--- src/rtl/vedic_pkg.sv ---
// Shared types and constants for the sequential 8x8 vedic multiplier controller.
package vedic_pkg;

    localparam int unsigned OPW  = 8;
    localparam int unsigned PRW  = 16;
    localparam int unsigned NIBW = 4;

    // Left shift applied to each nibble partial product, indexed by step
    localparam int unsigned SH0 = 0;
    localparam int unsigned SH1 = 4;
    localparam int unsigned SH2 = 4;
    localparam int unsigned SH3 = 8;

    typedef enum logic [1:0] {
        IDLE = 2'd0,
        MUL  = 2'd1,
        DONE = 2'd2
    } state_t;

    typedef struct packed {
        logic [OPW-1:0] a;
        logic [OPW-1:0] b;
    } operand_t;

endpackage

--- src/rtl/vedicmultiplier_4bit.sv ---
// Combinational 4x4 unsigned vedic multiplier built from four 2x2 vedic cells.
module vedicmultiplier_4bit #(
    parameter int unsigned DATA_WIDTH = 8
) (
    input  logic [DATA_WIDTH/2-1:0] a,
    input  logic [DATA_WIDTH/2-1:0] b,
    output logic [DATA_WIDTH-1:0]   c
);

    // Urdhva-tiryagbhyam 2x2 cell: vertical and crosswise partial bits
    function automatic logic [3:0] vm2(input logic [1:0] x, input logic [1:0] y);
        logic t1, t2, t3, k1;
        t1 = x[1] & y[0];
        t2 = x[0] & y[1];
        t3 = x[1] & y[1];
        k1 = t1 & t2;
        return {t3 & k1, t3 ^ k1, t1 ^ t2, x[0] & y[0]};
    endfunction

    logic [3:0] q0, q1, q2, q3;

    always_comb begin
        q0 = vm2(a[1:0], b[1:0]);
        q1 = vm2(a[3:2], b[1:0]);
        q2 = vm2(a[1:0], b[3:2]);
        q3 = vm2(a[3:2], b[3:2]);
        c  = DATA_WIDTH'(q0)
           + (DATA_WIDTH'(q1) << 2)
           + (DATA_WIDTH'(q2) << 2)
           + (DATA_WIDTH'(q3) << 4);
    end

endmodule

--- src/rtl/vedic_mult_seq_ctrl.sv ---
// Sequential 8x8 multiplier: one shared 4x4 vedic core, four nibble steps, valid/ready on both sides.
module vedic_mult_seq_ctrl
    import vedic_pkg::*;
#(
    parameter int unsigned DATA_WIDTH = 16,
    parameter int unsigned SUB_WIDTH  = 8
) (
    input  logic                      clk,
    input  logic                      rst_n,
    input  logic                      in_valid,
    output logic                      in_ready,
    input  logic [DATA_WIDTH/2-1:0]   inData_A,
    input  logic [DATA_WIDTH/2-1:0]   inData_B,
    output logic                      out_valid,
    input  logic                      out_ready,
    output logic [DATA_WIDTH-1:0]     outData_C,
    output logic                      busy,
    output logic [7:0]                op_count
);

    state_t          state, state_nx;
    logic [1:0]      step, step_nx;
    logic [PRW-1:0]  acc, acc_nx;
    operand_t        ops, ops_nx;
    logic [7:0]      cnt_nx;
    logic            in_ready_nx, out_valid_nx, busy_nx;

    logic [NIBW-1:0] nib_a_c, nib_b_c;
    logic [OPW-1:0]  pp_c;
    logic [3:0]      sh_c;
    logic [PRW-1:0]  pp_sh_c;

    // step[0] picks the A nibble, step[1] the B nibble
    always_comb begin
        nib_a_c = step[0] ? ops.a[7:4] : ops.a[3:0];
        nib_b_c = step[1] ? ops.b[7:4] : ops.b[3:0];
        case (step)
            2'd0:    sh_c = 4'(SH0);
            2'd1:    sh_c = 4'(SH1);
            2'd2:    sh_c = 4'(SH2);
            default: sh_c = 4'(SH3);
        endcase
        pp_sh_c = PRW'(pp_c) << sh_c;
    end

    vedicmultiplier_4bit #(
        .DATA_WIDTH (SUB_WIDTH)
    ) u_vm4 (
        .a (nib_a_c),
        .b (nib_b_c),
        .c (pp_c)
    );

    // Next-state, datapath and registered-output decode
    always_comb begin
        state_nx     = state;
        step_nx      = step;
        acc_nx       = acc;
        ops_nx       = ops;
        cnt_nx       = op_count;
        case (state)
            IDLE: begin
                if (in_valid) begin
                    ops_nx   = '{a: inData_A, b: inData_B};
                    acc_nx   = '0;
                    step_nx  = 2'd0;
                    state_nx = MUL;
                end
            end
            MUL: begin
                acc_nx  = acc + pp_sh_c;
                step_nx = step + 2'd1;
                if (step == 2'd3) begin
                    state_nx = DONE;
                end
            end
            DONE: begin
                if (out_ready) begin
                    cnt_nx   = op_count + 8'd1;
                    state_nx = IDLE;
                end
            end
            default: state_nx = IDLE;
        endcase
        in_ready_nx  = (state_nx == IDLE);
        out_valid_nx = (state_nx == DONE);
        busy_nx      = (state_nx == MUL) || (state_nx == DONE);
    end

    always_ff @(posedge clk or negedge rst_n) begin
        if (!rst_n) begin
            state     <= IDLE;
            step      <= 2'd0;
            acc       <= '0;
            ops       <= '0;
            op_count  <= 8'd0;
            in_ready  <= 1'b1;
            out_valid <= 1'b0;
            busy      <= 1'b0;
        end else begin
            state     <= state_nx;
            step      <= step_nx;
            acc       <= acc_nx;
            ops       <= ops_nx;
            op_count  <= cnt_nx;
            in_ready  <= in_ready_nx;
            out_valid <= out_valid_nx;
            busy      <= busy_nx;
        end
    end

    assign outData_C = acc;

endmodule

--- config.mk ---
export PLATFORM = ihp-sg13g2
export DESIGN_NAME = vedic_mult_seq_ctrl
export DESIGN_NICKNAME = d
export VERILOG_FILES = /design/src/rtl/vedic_pkg.sv /design/src/rtl/vedicmultiplier_4bit.sv /design/src/rtl/vedic_mult_seq_ctrl.sv
export SDC_FILE = /design/constraint.sdc
export NUM_CORES = 1
export LEC_CHECK = 0
export ABC_AREA = 0
export BUFFER_PORTS_ARGS = -buffer_cell sg13g2_buf_2
export CORE_UTILIZATION = 55
export DETAILED_ROUTE_END_ITERATION = 8
export HOLD_SLACK_MARGIN = 0.15
export PLACE_DENSITY = 0.77
export SETUP_SLACK_MARGIN = 0.1
export SLEW_MARGIN = 25
export SYNTH_ARGS = -nofsm -noshare
export SYNTH_HDL_FRONTEND = slang
export SYNTH_SLANG_ARGS = --single-unit
--- constraint.sdc ---
create_clock -name clk -period 7 [get_ports clk]
set_input_delay 0 -clock clk [delete_from_list [all_inputs] [get_ports clk]]
set_output_delay 0 -clock clk [all_outputs]
set_load 0.005 [all_outputs]
# Word-level counts from Yosys, hierarchy flattened
# Cells that the tools add are included.
# totals
register_bits,47
latchBits,0
ram_bits,0
romBits,0
in_bits,20
out_inout_bits,27
memories,0
# op_classes
add_sub_neg,6
n_mul,0
div,0
order_cmp,0
n_eq_ne,8
shift,1
mux,11
bitwise_logic,32
reduce_logical,9
# ops
operator,n
16-bit one-hot mux with 2 select lines,1
1-bit bitwise AND,24
16-bit adder,1
16-bit 2-to-1 mux,1
8-bit by 4-bit << shifter with 16-bit output,1
8-bit by 1-bit adder with 8-bit output (second input constant),1
8-bit by 6-bit adder with 8-bit output,1
8-bit adder,1
2-bit equality test (second input constant),4
2-bit 2-to-1 mux,4
4-bit 2-to-1 mux,2
4-bit one-hot mux with 2 select lines,1
1-bit XOR,8
4-bit by 6-bit adder with 7-bit output,1
2-bit by 1-bit equality test with 1-bit output (second input constant),3
2-bit zero test,3
2-bit one-hot mux with 3 select lines,1
2-bit AND reduction,3
2-bit one-hot mux with 2 select lines,1
2-bit by 1-bit adder with 2-bit output (second input constant),1
2-bit != test (second input constant),1
2-bit nonzero test,1
2-bit OR reduction,1
1-bit logical OR,1

# Depth between registers and ports, before layout
# Gate-level depths: netlist of the first run.
# logic_depth
ltp_word,10
ltp_mapped,22

# By module
# From an unflattened synthesis of the first run, not the netlist that was laid out.
# unflattened
cells_unflattened,425
area_unflattened_um2,6175.4
# by_module_without_submodules
mod,instances,cells_each,area_per_inst_um2,seq_area_each_um2
vedic_mult_seq_ctrl,1,325,5143.1,2253.5
vedicmultiplier_4bit,1,100,1032.3,0.0

# Worst setup path after synthesis of the first run
# OpenSTA, ideal clock, no wires.
# synth_path
path_type,flip-flop to flip-flop
startpoint,register step[1]
endpoint,register acc[15] (netlist: outData_C[15])
arrival_ns,2.762
required_time_ns,6.879
setup_slack_ns,4.117
stages_incl_launch_ff,22
n_path_buf,4
period_less_slack_ns,2.883
path_cell_list,dfrbpq_1 buf_8 mux2_2 buf_8 nand4_1 xnor2_1 xnor2_1 nand3_1 o21ai_1 buf_2 a21o_1 nand3_1 nand2_1 a221oi_1 or3_1 buf_4 a221oi_1 nand3_1 a221oi_1 mux2_1 a21o_1 nand4_1
# synth_via
elab_chain_len,10
# synth_rtl
item,line_no,source
"start, declared",vedic_mult_seq_ctrl.sv:22,"logic [1:0] step, step_nx;"
"start signal, assigned",vedic_mult_seq_ctrl.sv:102,step <= step_nx;
4-bit 2-to-1 mux,vedic_mult_seq_ctrl.sv:36,nib_b_c = step[1] ? ops.b[7:4] : ops.b[3:0];
"1-bit bitwise AND, on equally long branches","vedicmultiplier_4bit.sv:13, vedicmultiplier_4bit.sv:14",
1-bit bitwise AND,vedicmultiplier_4bit.sv:16,k1 = t1 & t2;
1-bit XOR or 1-bit bitwise AND (tied branches),vedicmultiplier_4bit.sv:17,"return {t3 & k1, t3 ^ k1, t1 ^ t2, x[0] & y[0]};"
4-bit by 6-bit adder with 7-bit output,vedicmultiplier_4bit.sv:28,+ (DATA_WIDTH'(q1) << 2)
8-bit by 6-bit adder with 8-bit output,vedicmultiplier_4bit.sv:29,+ (DATA_WIDTH'(q2) << 2)
8-bit adder,vedicmultiplier_4bit.sv:30,+ (DATA_WIDTH'(q3) << 4);
8-bit by 4-bit << shifter with 16-bit output (*),vedic_mult_seq_ctrl.sv:43,pp_sh_c = PRW'(pp_c) << sh_c;
16-bit adder (*),vedic_mult_seq_ctrl.sv:71,acc_nx = acc + pp_sh_c;
16-bit one-hot mux with 2 select lines (*),vedic_mult_seq_ctrl.sv:61,case (state)
"end signal, assigned",vedic_mult_seq_ctrl.sv:103,acc <= acc_nx;
"end, declared",vedic_mult_seq_ctrl.sv:23,"logic [PRW-1:0] acc, acc_nx;"
# Every way passes the cells marked *; elsewhere a longest branch is shown, timed or not.
# A chain may end at the register's enable or synchronous reset.

# Worst setup path in the final report of the first run
# Ends and elaborated chain as after synthesis.

==> results of run 1 <==
[routing by layer]
metal   routed length [µm]  vias to the layer above
Metal5                  41                        -
Metal4                 461                        4
Metal3                5190                       87
Metal2                6230                     1523
Metal1                   -                     1754
[cell type report]
class                   count  area, µm²  share of cell area
multi-input cells         360       3820               0.525
flip-flops and latches     46       2250               0.310
repair buffers             94        947               0.130
clock buffers               9        131              0.0180
inverters                  19        103              0.0142
clock inverters             2       10.9             0.00150
[cell usage in the layout, fill, tap and decap left out]
cell type / Yosys / layout
and4_1: 3 / 3
nor2b_1: 5 / 5
nand3_1: 16 / 16
nand2_2: 4 / 4
nand2_1: 55 / 55
nor2_2: 1 / 1
a21o_1: 17 / 17
a21oi_1: 26 / 26
nor3_2: 2 / 2
nand3b_1: 5 / 5
xor2_1: 14 / 14
nor3_1: 11 / 11
mux2_1: 23 / 23
and2_1: 16 / 16
xnor2_1: 21 / 21
buf_1: 18 / 28
nand2b_1: 10 / 10
and3_1: 8 / 8
mux2_2: 3 / 3
o21ai_1: 44 / 44
nor4_1: 1 / 1
or2_1: 12 / 12
or3_1: 10 / 10
dlygate4sd3_1: 0 / 20
a22oi_1: 11 / 11
buf_4: 1 / 9
a221oi_1: 9 / 9
buf_2: 2 / 46
inv_1: 19 / 21
nand4_1: 6 / 6
nor2_1: 27 / 27
dfrbpq_1: 46 / 46
[metrics by stage]
stage,utilization,instances,worst slack [ns]
CTS,0.630,530,3.51
finish,0.630,530,3.46
global placement,0.589,499,3.66
floorplan,-,456,4.12
detailed placement,0.589,499,3.54
global route,0.630,530,3.15
[cell families (layout without fill, tap and decap cells)]
group,count (synthesis),in the layout,share of synthesized area
and+or+nand+nor,192,192,0.263
xor gates and xnor gates,35,35,0.0773
muxes,26,26,0.0726
buffers and inverters,50,124,0.0765
AOI/OAI and AO/OA,107,107,0.168
DFF,46,46,0.343
[flip-flops by register name, indices dropped and copies added (netlist names)]
name       flops
out_valid      1
ops           16
state          1
outData_C     16
step           2
in_ready       1
op_count       8
busy           1
[worst paths after layout]
path / endpoint / depth (start not counted) / slack [ns]
max: outData_C[15]$_DFFE_PN0P_ / 18 / 3.46
min: op_count[7]$_DFFE_PN0P_ / 1 / 0.28
max reg2reg: outData_C[15]$_DFFE_PN0P_ / 18 / 3.46
min reg2reg: op_count[7]$_DFFE_PN0P_ / 1 / 0.28
max in group asynchronous: ops[2]$_DFFE_PN0P_ / 5 / 5.87
min in group asynchronous: outData_C[12]$_DFFE_PN0P_ / 2 / 0.32
[synthesized netlist by cell type, drive strengths merged]
master	number
a21o	17
a21oi	26
a221oi	9
a22oi	11
and2	16
and3	8
and4	3
buf	31
dfrbpq	46
inv	19
mux2	26
nand2	59
nand2b	10
nand3	16
nand3b	5
nand4	6
nor2	28
nor2b	5
nor3	13
nor4	1
o21ai	44
or2	12
or3	10
xnor2	21
xor2	14
[worst max-delay path, cell delays in order (launching register included)]
cell and delay [ns]:
dfrbpq_1 0.28, mux2_1 0.18, buf_1 0.15, nand4_1 0.23, xnor2_1 0.13, xnor2_1 0.28, nand3_1 0.13, o21ai_1 0.29
a21o_1 0.19, nand3_1 0.18, nand2_1 0.09, a221oi_1 0.08, or3_1 0.24, a221oi_1 0.18, nand3_1 0.20, a221oi_1 0.21
mux2_1 0.21, a21o_1 0.11, nand4_1 0.04
==> impl_metrics.tcl, run 1 <==
set metrics [dict create \
    grt_overflow 0 \
    top_usage_layer "Metal2" \
    syn_avg_cell_area_um2 14.4 \
    diodes 0 \
    cts.reportedPaths.clkPinSlew_ns 0.05 \
    metal3_usage 0.123 \
    postRouteAntennaNets 0 \
    start_util 0.570 \
    yosys_warnings 1 \
    final.period_utilization 0.506 \
    drv_slew 0 \
    hpwlAfterDp_mm 9.31 \
    htreeDepth 3 \
    synth-seq-area-share 0.343 \
    setup_tns_ns 0 \
    clockBufferDepth 2 \
    cts_tree "done" \
    areaGrowthSynthToFinish_pct 10.5 \
    drt-vias-per-instance 6.35 \
    syn_nets 476 \
    finalNetCount 550 \
    gr-usage-metal4 0.00438 \
    cp-end-kind "flip-flop" \
    core_um2 11500 \
    die_y_um 144 \
    nWellTaps 0 \
    hold_path.startpoint "op_count[7]$_DFFE_PN0P_" \
    cts_setup_buffers 0 \
    synth_top_cell_area_share 0.343 \
    cp_data_arrival_time_ns 3.65 \
    cts.repair.resized 0 \
    num_rows 28 \
    grt_util_metal2 0.201 \
    worstPathRequired_ns 7.11 \
    nFillCells 590 \
    grt_use_total 0.0794 \
    worstSkewPairLatency_ns 0.23 \
    place_area_um2 6790 \
    whs_ns 0.279 \
    route.detailed.drc 0 \
    tightest_slew_ns 0.312 \
    maxSlewHeadroom 0.875 \
    wl_mm 11.9 \
    rsz0062_at_grt "false" \
    finalHoldViolCount 0 \
    grt_first_pass_wirelength_mm 19.9 \
    ys_top_cells_by_area "dfrbpq_1 34%, mux2_1 6.4%, nand2_1 6.1%" \
    synth_cell_types 32 \
    cp-start-kind "flip-flop" \
    cts_made_buffers 9 \
    yosys.area.top_type "dfrbpq_1" \
    status "finished clean" \
    finalSetupViolations 0 \
    worstSetupPathType "reg2reg" \
    io_buffers 46 \
    io_pins 47 \
    max_freq_mhz 282 \
    globalplace.congestion 0.487 \
    die_width_um 144 \
    clock-sinks 46 \
    grt_max_degree 9 \
    avgRoutedWirePerCell_um 22.5 \
    fin_skew_ns 0.0104 \
    drtIter0Drc 213 \
    vias 3368 \
    min_period_ns 3.54 \
    antenna_found_initial 0 \
    grt_pass1_vias 3424 \
    synth_cells 456 \
    startpoint "step[1]$_DFFE_PN0P_" \
    drv_fanout 0 \
    syn_area_um2 6570 \
    finalInstanceArea_um2 7260 \
    floorplan.die_area_um2 20800 \
    hp-class "reg2reg" \
    dr.pass1.iters 4 \
    r2r_start "step[1]$_DFFE_PN0P_" \
    synth_seq_cells 46 \
    clock-root-buffer "buf_4" \
    max-cap-violations 0 \
    drive_gt1_frac 0.123 \
    cp_max_fo 7 \
    cts_hold_buf 20 \
]
Power of run 1 is left out: the tool's default activity adds up to more than one toggle a clock period on the data nets, which glitch-free logic cannot reach.
==> inputs of run 2 (changes only) <==
--- a/config.mk
+++ b/config.mk
@@ -5,12 +5,12 @@
 export SDC_FILE = /design/constraint.sdc
 export NUM_CORES = 1
 export LEC_CHECK = 0
-export ABC_AREA = 0
+export ABC_AREA = 1
 export BUFFER_PORTS_ARGS = -buffer_cell sg13g2_buf_2
-export CORE_UTILIZATION = 55
+export CORE_UTILIZATION = 53
 export DETAILED_ROUTE_END_ITERATION = 8
 export HOLD_SLACK_MARGIN = 0.15
-export PLACE_DENSITY = 0.77
+export PLACE_DENSITY = 0.78
 export SETUP_SLACK_MARGIN = 0.1
 export SLEW_MARGIN = 25
 export SYNTH_ARGS = -nofsm -noshare
==> constraint.sdc (replaced) <==
create_clock -name clk -period 3.05 [get_ports clk]
set_input_delay 0 -clock clk [delete_from_list [all_inputs] [get_ports clk]]
set_output_delay 0 -clock clk [all_outputs]
set_load 0.005 [all_outputs]
==> run 2 against run 1 <==
Hold slack improved by 0.0037 ns. Synthesized cell count grew 0.88%. Register-to-register slack worse by 3.1 ns. Routed wire length down 12%. Utilization up 1.1 points. Critical path type unchanged. Non-clock buffer count grew 2. Via count shrank 10%. Setup slack got worse by 3.1 ns. Maximum frequency rose by 33%. Count of clock-buffer cells in the layout unchanged. Clock skew decreased by 0.0053 ns.
==> impl_metrics.tcl, run 2 <==
set metrics [dict create \
    status "finished clean" \
    syn_area_um2 5840 \
    vias 3027 \
    start_util 0.547 \
    max_freq_mhz 376 \
    crit_path_end "outData_C[14]$_DFFE_PN0P_" \
    drt-vias-per-instance 5.42 \
    cp-end-kind "flip-flop" \
    areaGrowthSynthToFinish_pct 17.1 \
    avgRoutedWirePerCell_um 18.8 \
    maxSlewHeadroom 0.883 \
    synth-seq-area-share 0.386 \
    nWellTaps 0 \
    grt_overflow 0 \
    drv_slew 0 \
    worstPathRequired_ns 3.16 \
    synth_commonest_cells "108 x nand2_1, 60 x inv_1, 46 x dfrbpq_1, 39 x nor2_1, 37 x nand3_1" \
    startpoint "step[0]$_DFFE_PN0P_" \
    rr_worst_depth 27 \
    cp_data_arrival_time_ns 2.77 \
    regArea_um2 2260 \
    diodes 0 \
    clock-sinks 46 \
    cts_made_buffers 9 \
    path_delay_family "simple AND/OR/NAND/NOR gates" \
    finalNetCount 578 \
    timing.rr.end "outData_C[14]$_DFFE_PN0P_" \
    worstSetupPathType "reg2reg" \
    clock-root-buffer "buf_4" \
    reg2reg_slack_ns 0.39 \
    cp-start-kind "flip-flop" \
    finalSetupViolations 0 \
    cts.reportedPaths.clkPinSlew_ns 0.05 \
    crit_cells 27 \
    drv_fanout 0 \
    slowest_delay_ns 0.22 \
    cp_max_fo 6 \
    syn_avg_cell_area_um2 12.7 \
    nFillCells 572 \
    tightest_slew_ns 0.293 \
    top_usage_layer "Metal2" \
    grt_use_total 0.0746 \
    yosys.area.top_type "dfrbpq_1" \
    final.period_utilization 0.871 \
    die_y_um 140 \
    synth_most_common_cell "nand2_1" \
    min_period_ns 2.66 \
    setup_tns_ns 0 \
    max-cap-violations 0 \
    die_width_um 140 \
    drtIter0Drc 190 \
    dr.pass1.iters 4 \
    final_common_cell "nand2_1" \
    slowest_stage "dfrbpq_2" \
    cts_tree "done" \
    hpwlAfterDp_mm 8.24 \
    synth_cell_types 28 \
    num_rows 27 \
    clockBufferDepth 2 \
    hp-class "reg2reg" \
    globalplace.congestion 0.491 \
    synth_cells 460 \
    ys_top_cells_by_area "dfrbpq_1 39%, nand2_1 13%, nand2_2 6.1%" \
    io_buffers 46 \
    syn_nets 480 \
    htreeDepth 3 \
    synth_top_cell_area_share 0.386 \
    worstSkewPairLatency_ns 0.23 \
    rsz0062_at_grt "false" \
    hold_depth 1 \
    synth_seq_cells 46 \
    grt_max_degree 9 \
    grt_pass1_vias 2930 \
    layout_common_cells "106 x nand2_1, 61 x inv_1, 46 x buf_2" \
    postRouteAntennaNets 0 \
    grt_util_metal2 0.198 \
    ys.flop_type "dfrbpq_1" \
    path_buf_inv 4 \
    finalHoldViolCount 0 \
    drive_gt1_frac 0.201 \
    r2r_start "step[0]$_DFFE_PN0P_" \
    metal3_usage 0.111 \
    floorplan.die_area_um2 19600 \
    grt_first_pass_wirelength_mm 17.0 \
    core_um2 10700 \
    io_pins 47 \
    route.detailed.drc 0 \
    fin_skew_ns 0.00511 \
    yosys_warnings 1 \
    wl_mm 10.5 \
    antenna_found_initial 0 \
    gr-usage-metal4 0 \
    multi_input_area_um2 3110 \
]
## run 2: cell count changes after synthesis, sizes merged, moves of 18 or more
| cell | previous run | this run |
|---|---|---|
| buf | 31 | 9 |
| inv | 19 | 63 |
| nand3 | 16 | 37 |
| mux2 | 26 | 3 |
| nor2 | 28 | 46 |
| nand2 | 59 | 141 |
## run 2: worst min path at each step
stage / startpoint / endpoint / slack [ns]
3_3_place_gp: inData_A[4] / ops[12]$_DFFE_PN0P_ / 0.18
4_1_cts: op_count[7]$_DFFE_PN0P_ / op_count[7]$_DFFE_PN0P_ / 0.29
2_1_floorplan: rst_n / busy$_DFF_PN0_ / 0.1
3_5_place_dp: inData_A[3] / ops[11]$_DFFE_PN0P_ / 0.18
6_report: op_count[7]$_DFFE_PN0P_ / op_count[7]$_DFFE_PN0P_ / 0.28
5_1_grt: rst_n / op_count[2]$_DFFE_PN0P_ / 0.30
## run 2: cell type report
cell class              instances  area share
clock buffers                   9      0.0191
multi-input cells             342       0.454
repair buffers                 96       0.144
inverters                      63      0.0517
clock inverters                 2     0.00159
flip-flops and latches         46       0.330
## run 2: cell families after synthesis
logic type | Yosys count | share of synthesized area
XOR/XNOR | 19 | 0.0472
AO/OA/AOI/OAI | 59 | 0.0947
flip-flops | 46 | 0.386
AND/OR/NAND/NOR | 261 | 0.378
buffers and inverters | 72 | 0.0854
multiplexers | 3 | 0.00931
## run 2: routing by layer
metal / routed length, µm / share of wire / vias to the layer above
Metal5: 0 / 0 / -
Metal4: 508 / 0.049 / 0
Metal3: 4190 / 0.40 / 85
Metal2: 5770 / 0.55 / 1273
Metal1: - / - / 1669
## run 2: timing repair
item,CTS,global route
setup buffers,0,13
endpoints found under the setup margin,0,5
hold endpoints to repair,32,0
gates resized for setup,0,11
hold buffers,21,0
## run 2: metrics by stage
stage	instance area, µm²	std cells	utilization	hold slack, ns	setup slack [ns]
2_1_floorplan	5840	460	-	0.0970	0.728
3_3_place_gp	6230	513	0.583	0.176	0.286
3_5_place_dp	6230	513	0.583	0.177	0.198
4_1_cts	6720	545	0.629	0.287	0.172
5_1_grt	6850	558	0.641	0.296	0.114
6_report	6850	558	0.641	0.283	0.393
Power of run 2 is left out for the same reason.
==> inputs of run 3 (changes only) <==
--- a/config.mk
+++ b/config.mk
@@ -6,11 +6,11 @@
 export NUM_CORES = 1
 export LEC_CHECK = 0
 export ABC_AREA = 1
+export ABC_CLOCK_PERIOD_IN_PS = 2920
 export BUFFER_PORTS_ARGS = -buffer_cell sg13g2_buf_2
-export CORE_UTILIZATION = 53
+export CORE_UTILIZATION = 30
 export DETAILED_ROUTE_END_ITERATION = 8
 export HOLD_SLACK_MARGIN = 0.15
-export PLACE_DENSITY = 0.78
 export SETUP_SLACK_MARGIN = 0.1
 export SLEW_MARGIN = 25
 export SYNTH_ARGS = -nofsm -noshare
==> constraint.sdc (replaced) <==
create_clock -name clk -period 2.92 [get_ports clk]
set_input_delay 0 -clock clk [delete_from_list [all_inputs] [get_ports clk]]
set_output_delay 0 -clock clk [all_outputs]
set_load 0.005 [all_outputs]
==> run 3 against run 2 <==
Design area is 3.4% higher. Via count up 1.9%. Count of clock-buffer cells in the layout is the same. Sequential share of layout area shrank 1.1 points. Setup slack got worse by 0.13 ns.
==> impl_metrics.tcl, run 3 (synthesis results as in run 2) <==
set metrics [dict create \
    finalSetupViolations 0 \
    status "finished clean" \
    worstPathRequired_ns 2.96 \
    worstSetupPathType "reg2reg" \
    maxSlewHeadroom 0.897 \
    finalHoldViolCount 0 \
    finalNetCount 594 \
    cp_max_fo 5 \
    clockBufferDepth 2 \
    nWellTaps 0 \
    finalInstanceArea_um2 7080 \
    place_area_um2 6250 \
    drv_fanout 0 \
    tightest_slew_ns 0.259 \
    postRouteAntennaNets 0 \
    cts_made_buffers 9 \
    avgRoutedWirePerCell_um 19.5 \
    cp-end-kind "flip-flop" \
    critPathMostFrequentCell "nand2_2" \
    final_common_cell "nand2_1" \
    die_y_um 175 \
    io_buffers 46 \
    clock-root-buffer "buf_8" \
    path_buf_inv 6 \
    slowest_stage "o21ai_1" \
    io_pins 47 \
    antenna_found_initial 0 \
    grt_pass1_vias 3102 \
    wl_mm 11.2 \
    startpoint "step[0]$_DFFE_PN0P_" \
    worstSkewPairLatency_ns 0.17 \
    drt-vias-per-instance 5.37 \
    start_util 0.309 \
    num_rows 36 \
    route.detailed.drc 0 \
    clock-sinks 46 \
    areaGrowthSynthToFinish_pct 21.1 \
    core_um2 18900 \
    hold_path.startpoint "in_valid" \
    grt_use_total 0.0502 \
    globalplace.congestion 0.494 \
    min_period_ns 2.65 \
    cts.reportedPaths.clkPinSlew_ns 0.03 \
    drv_slew 0 \
    cts_tree "done" \
    metal2_length_mm 5.86 \
    grt_max_degree 9 \
    fin_skew_ns 0.00503 \
    cp-start-kind "flip-flop" \
    dr.pass1.iters 4 \
    drive_gt1_frac 0.216 \
    diodes 0 \
    max_freq_mhz 377 \
    r2r_start "step[0]$_DFFE_PN0P_" \
    grt_overflow 0 \
    wl_metal3_mm 5.02 \
    vias 3085 \
    htreeDepth 3 \
    slowest_delay_ns 0.23 \
    drtIter0Drc 109 \
    max-cap-violations 0 \
    cp_data_arrival_time_ns 2.69 \
    layout_common_cells "100 x nand2_1, 60 x inv_1, 47 x buf_2" \
    rsz0062_at_grt "true" \
    grt_first_pass_wirelength_mm 18.1 \
    final.period_utilization 0.909 \
    die_width_um 175 \
    whs_ns 0.183 \
    setup_tns_ns 0 \
    path_delay_family "simple AND/OR/NAND/NOR gates" \
    wl_metal4_um 331 \
    floorplan.die_area_um2 30500 \
    hpwlAfterDp_mm 8.83 \
    hp-class "in2reg" \
]
==> run 3: area by class of cell <==
| cell class | count | area, µm² |
|---|---|---|
| fill | 1268 | 11900 |
| timing repair buffer | 112 | 1090 |
| clock buffer | 9 | 212 |
| inverter | 63 | 356 |
| multi-input combinational | 342 | 3150 |
| clock inverter | 2 | 10.9 |
| sequential | 46 | 2260 |
==> run 3: worst reg2reg max path, stage delays in order, from the launching register on <==
cell,delay (ns)
dfrbpq_2,0.22
buf_8,0.09
nand2_2,0.04
nand2_2,0.06
inv_2,0.04
nor2_2,0.11
nor2_2,0.07
o21ai_1,0.23
nand2_2,0.11
nor2b_2,0.07
nor2_2,0.04
o21ai_1,0.16
a21oi_2,0.11
inv_4,0.04
a21oi_2,0.06
o21ai_1,0.14
nand2_2,0.08
nand3_1,0.06
nand3_1,0.11
nand2_2,0.06
nand3_1,0.14
nand2_2,0.07
buf_1,0.07
buf_1,0.06
buf_1,0.07
xnor2_1,0.08
nand2_1,0.06
o21ai_1,0.05
==> run 3: final timing paths <==
path,end,slack (ns),cells past startpoint
worst max-delay path,outData_C[11]$_DFFE_PN0P_,0.27,27
worst min register to register,op_count[7]$_DFFE_PN0P_,0.28,1
worst min-delay path,outData_C[14]$_DFFE_PN0P_,0.18,6
worst max register to register,outData_C[11]$_DFFE_PN0P_,0.27,27
max in group asynchronous,op_count[6]$_DFFE_PN0P_,1.90,4
min in group asynchronous,outData_C[6]$_DFFE_PN0P_,0.43,2
==> run 3: per-stage QoR <==
| stage | utilization | instances | worst slack (ns) |
|---|---|---|---|
| finish | 0.374 | 574 | 0.265 |
| global route | 0.374 | 574 | 0.0128 |
| CTS | 0.357 | 544 | 0.160 |
| detailed placement | 0.330 | 515 | 0.171 |
| global placement | 0.330 | 515 | 0.267 |
| floorplan | - | 460 | 0.598 |
==> run 3: metal layers <==
metal / vias to the layer above / part of all wire / GRT usage
Metal1: 1699 / - / -
Metal2: 1337 / 0.52 / 0.118
Metal3: 49 / 0.45 / 0.0859
Metal4: 0 / 0.030 / 0
Metal5: - / 0 / 0
==> run 3: timing repair <==
action,in CTS,in global routing
setup buffers,0,30
setup endpoints to repair,0,5
hold buffers,18,0
hold endpoints to repair,25,0
gates resized for setup,0,20
Power of run 3 is left out for the same reason.
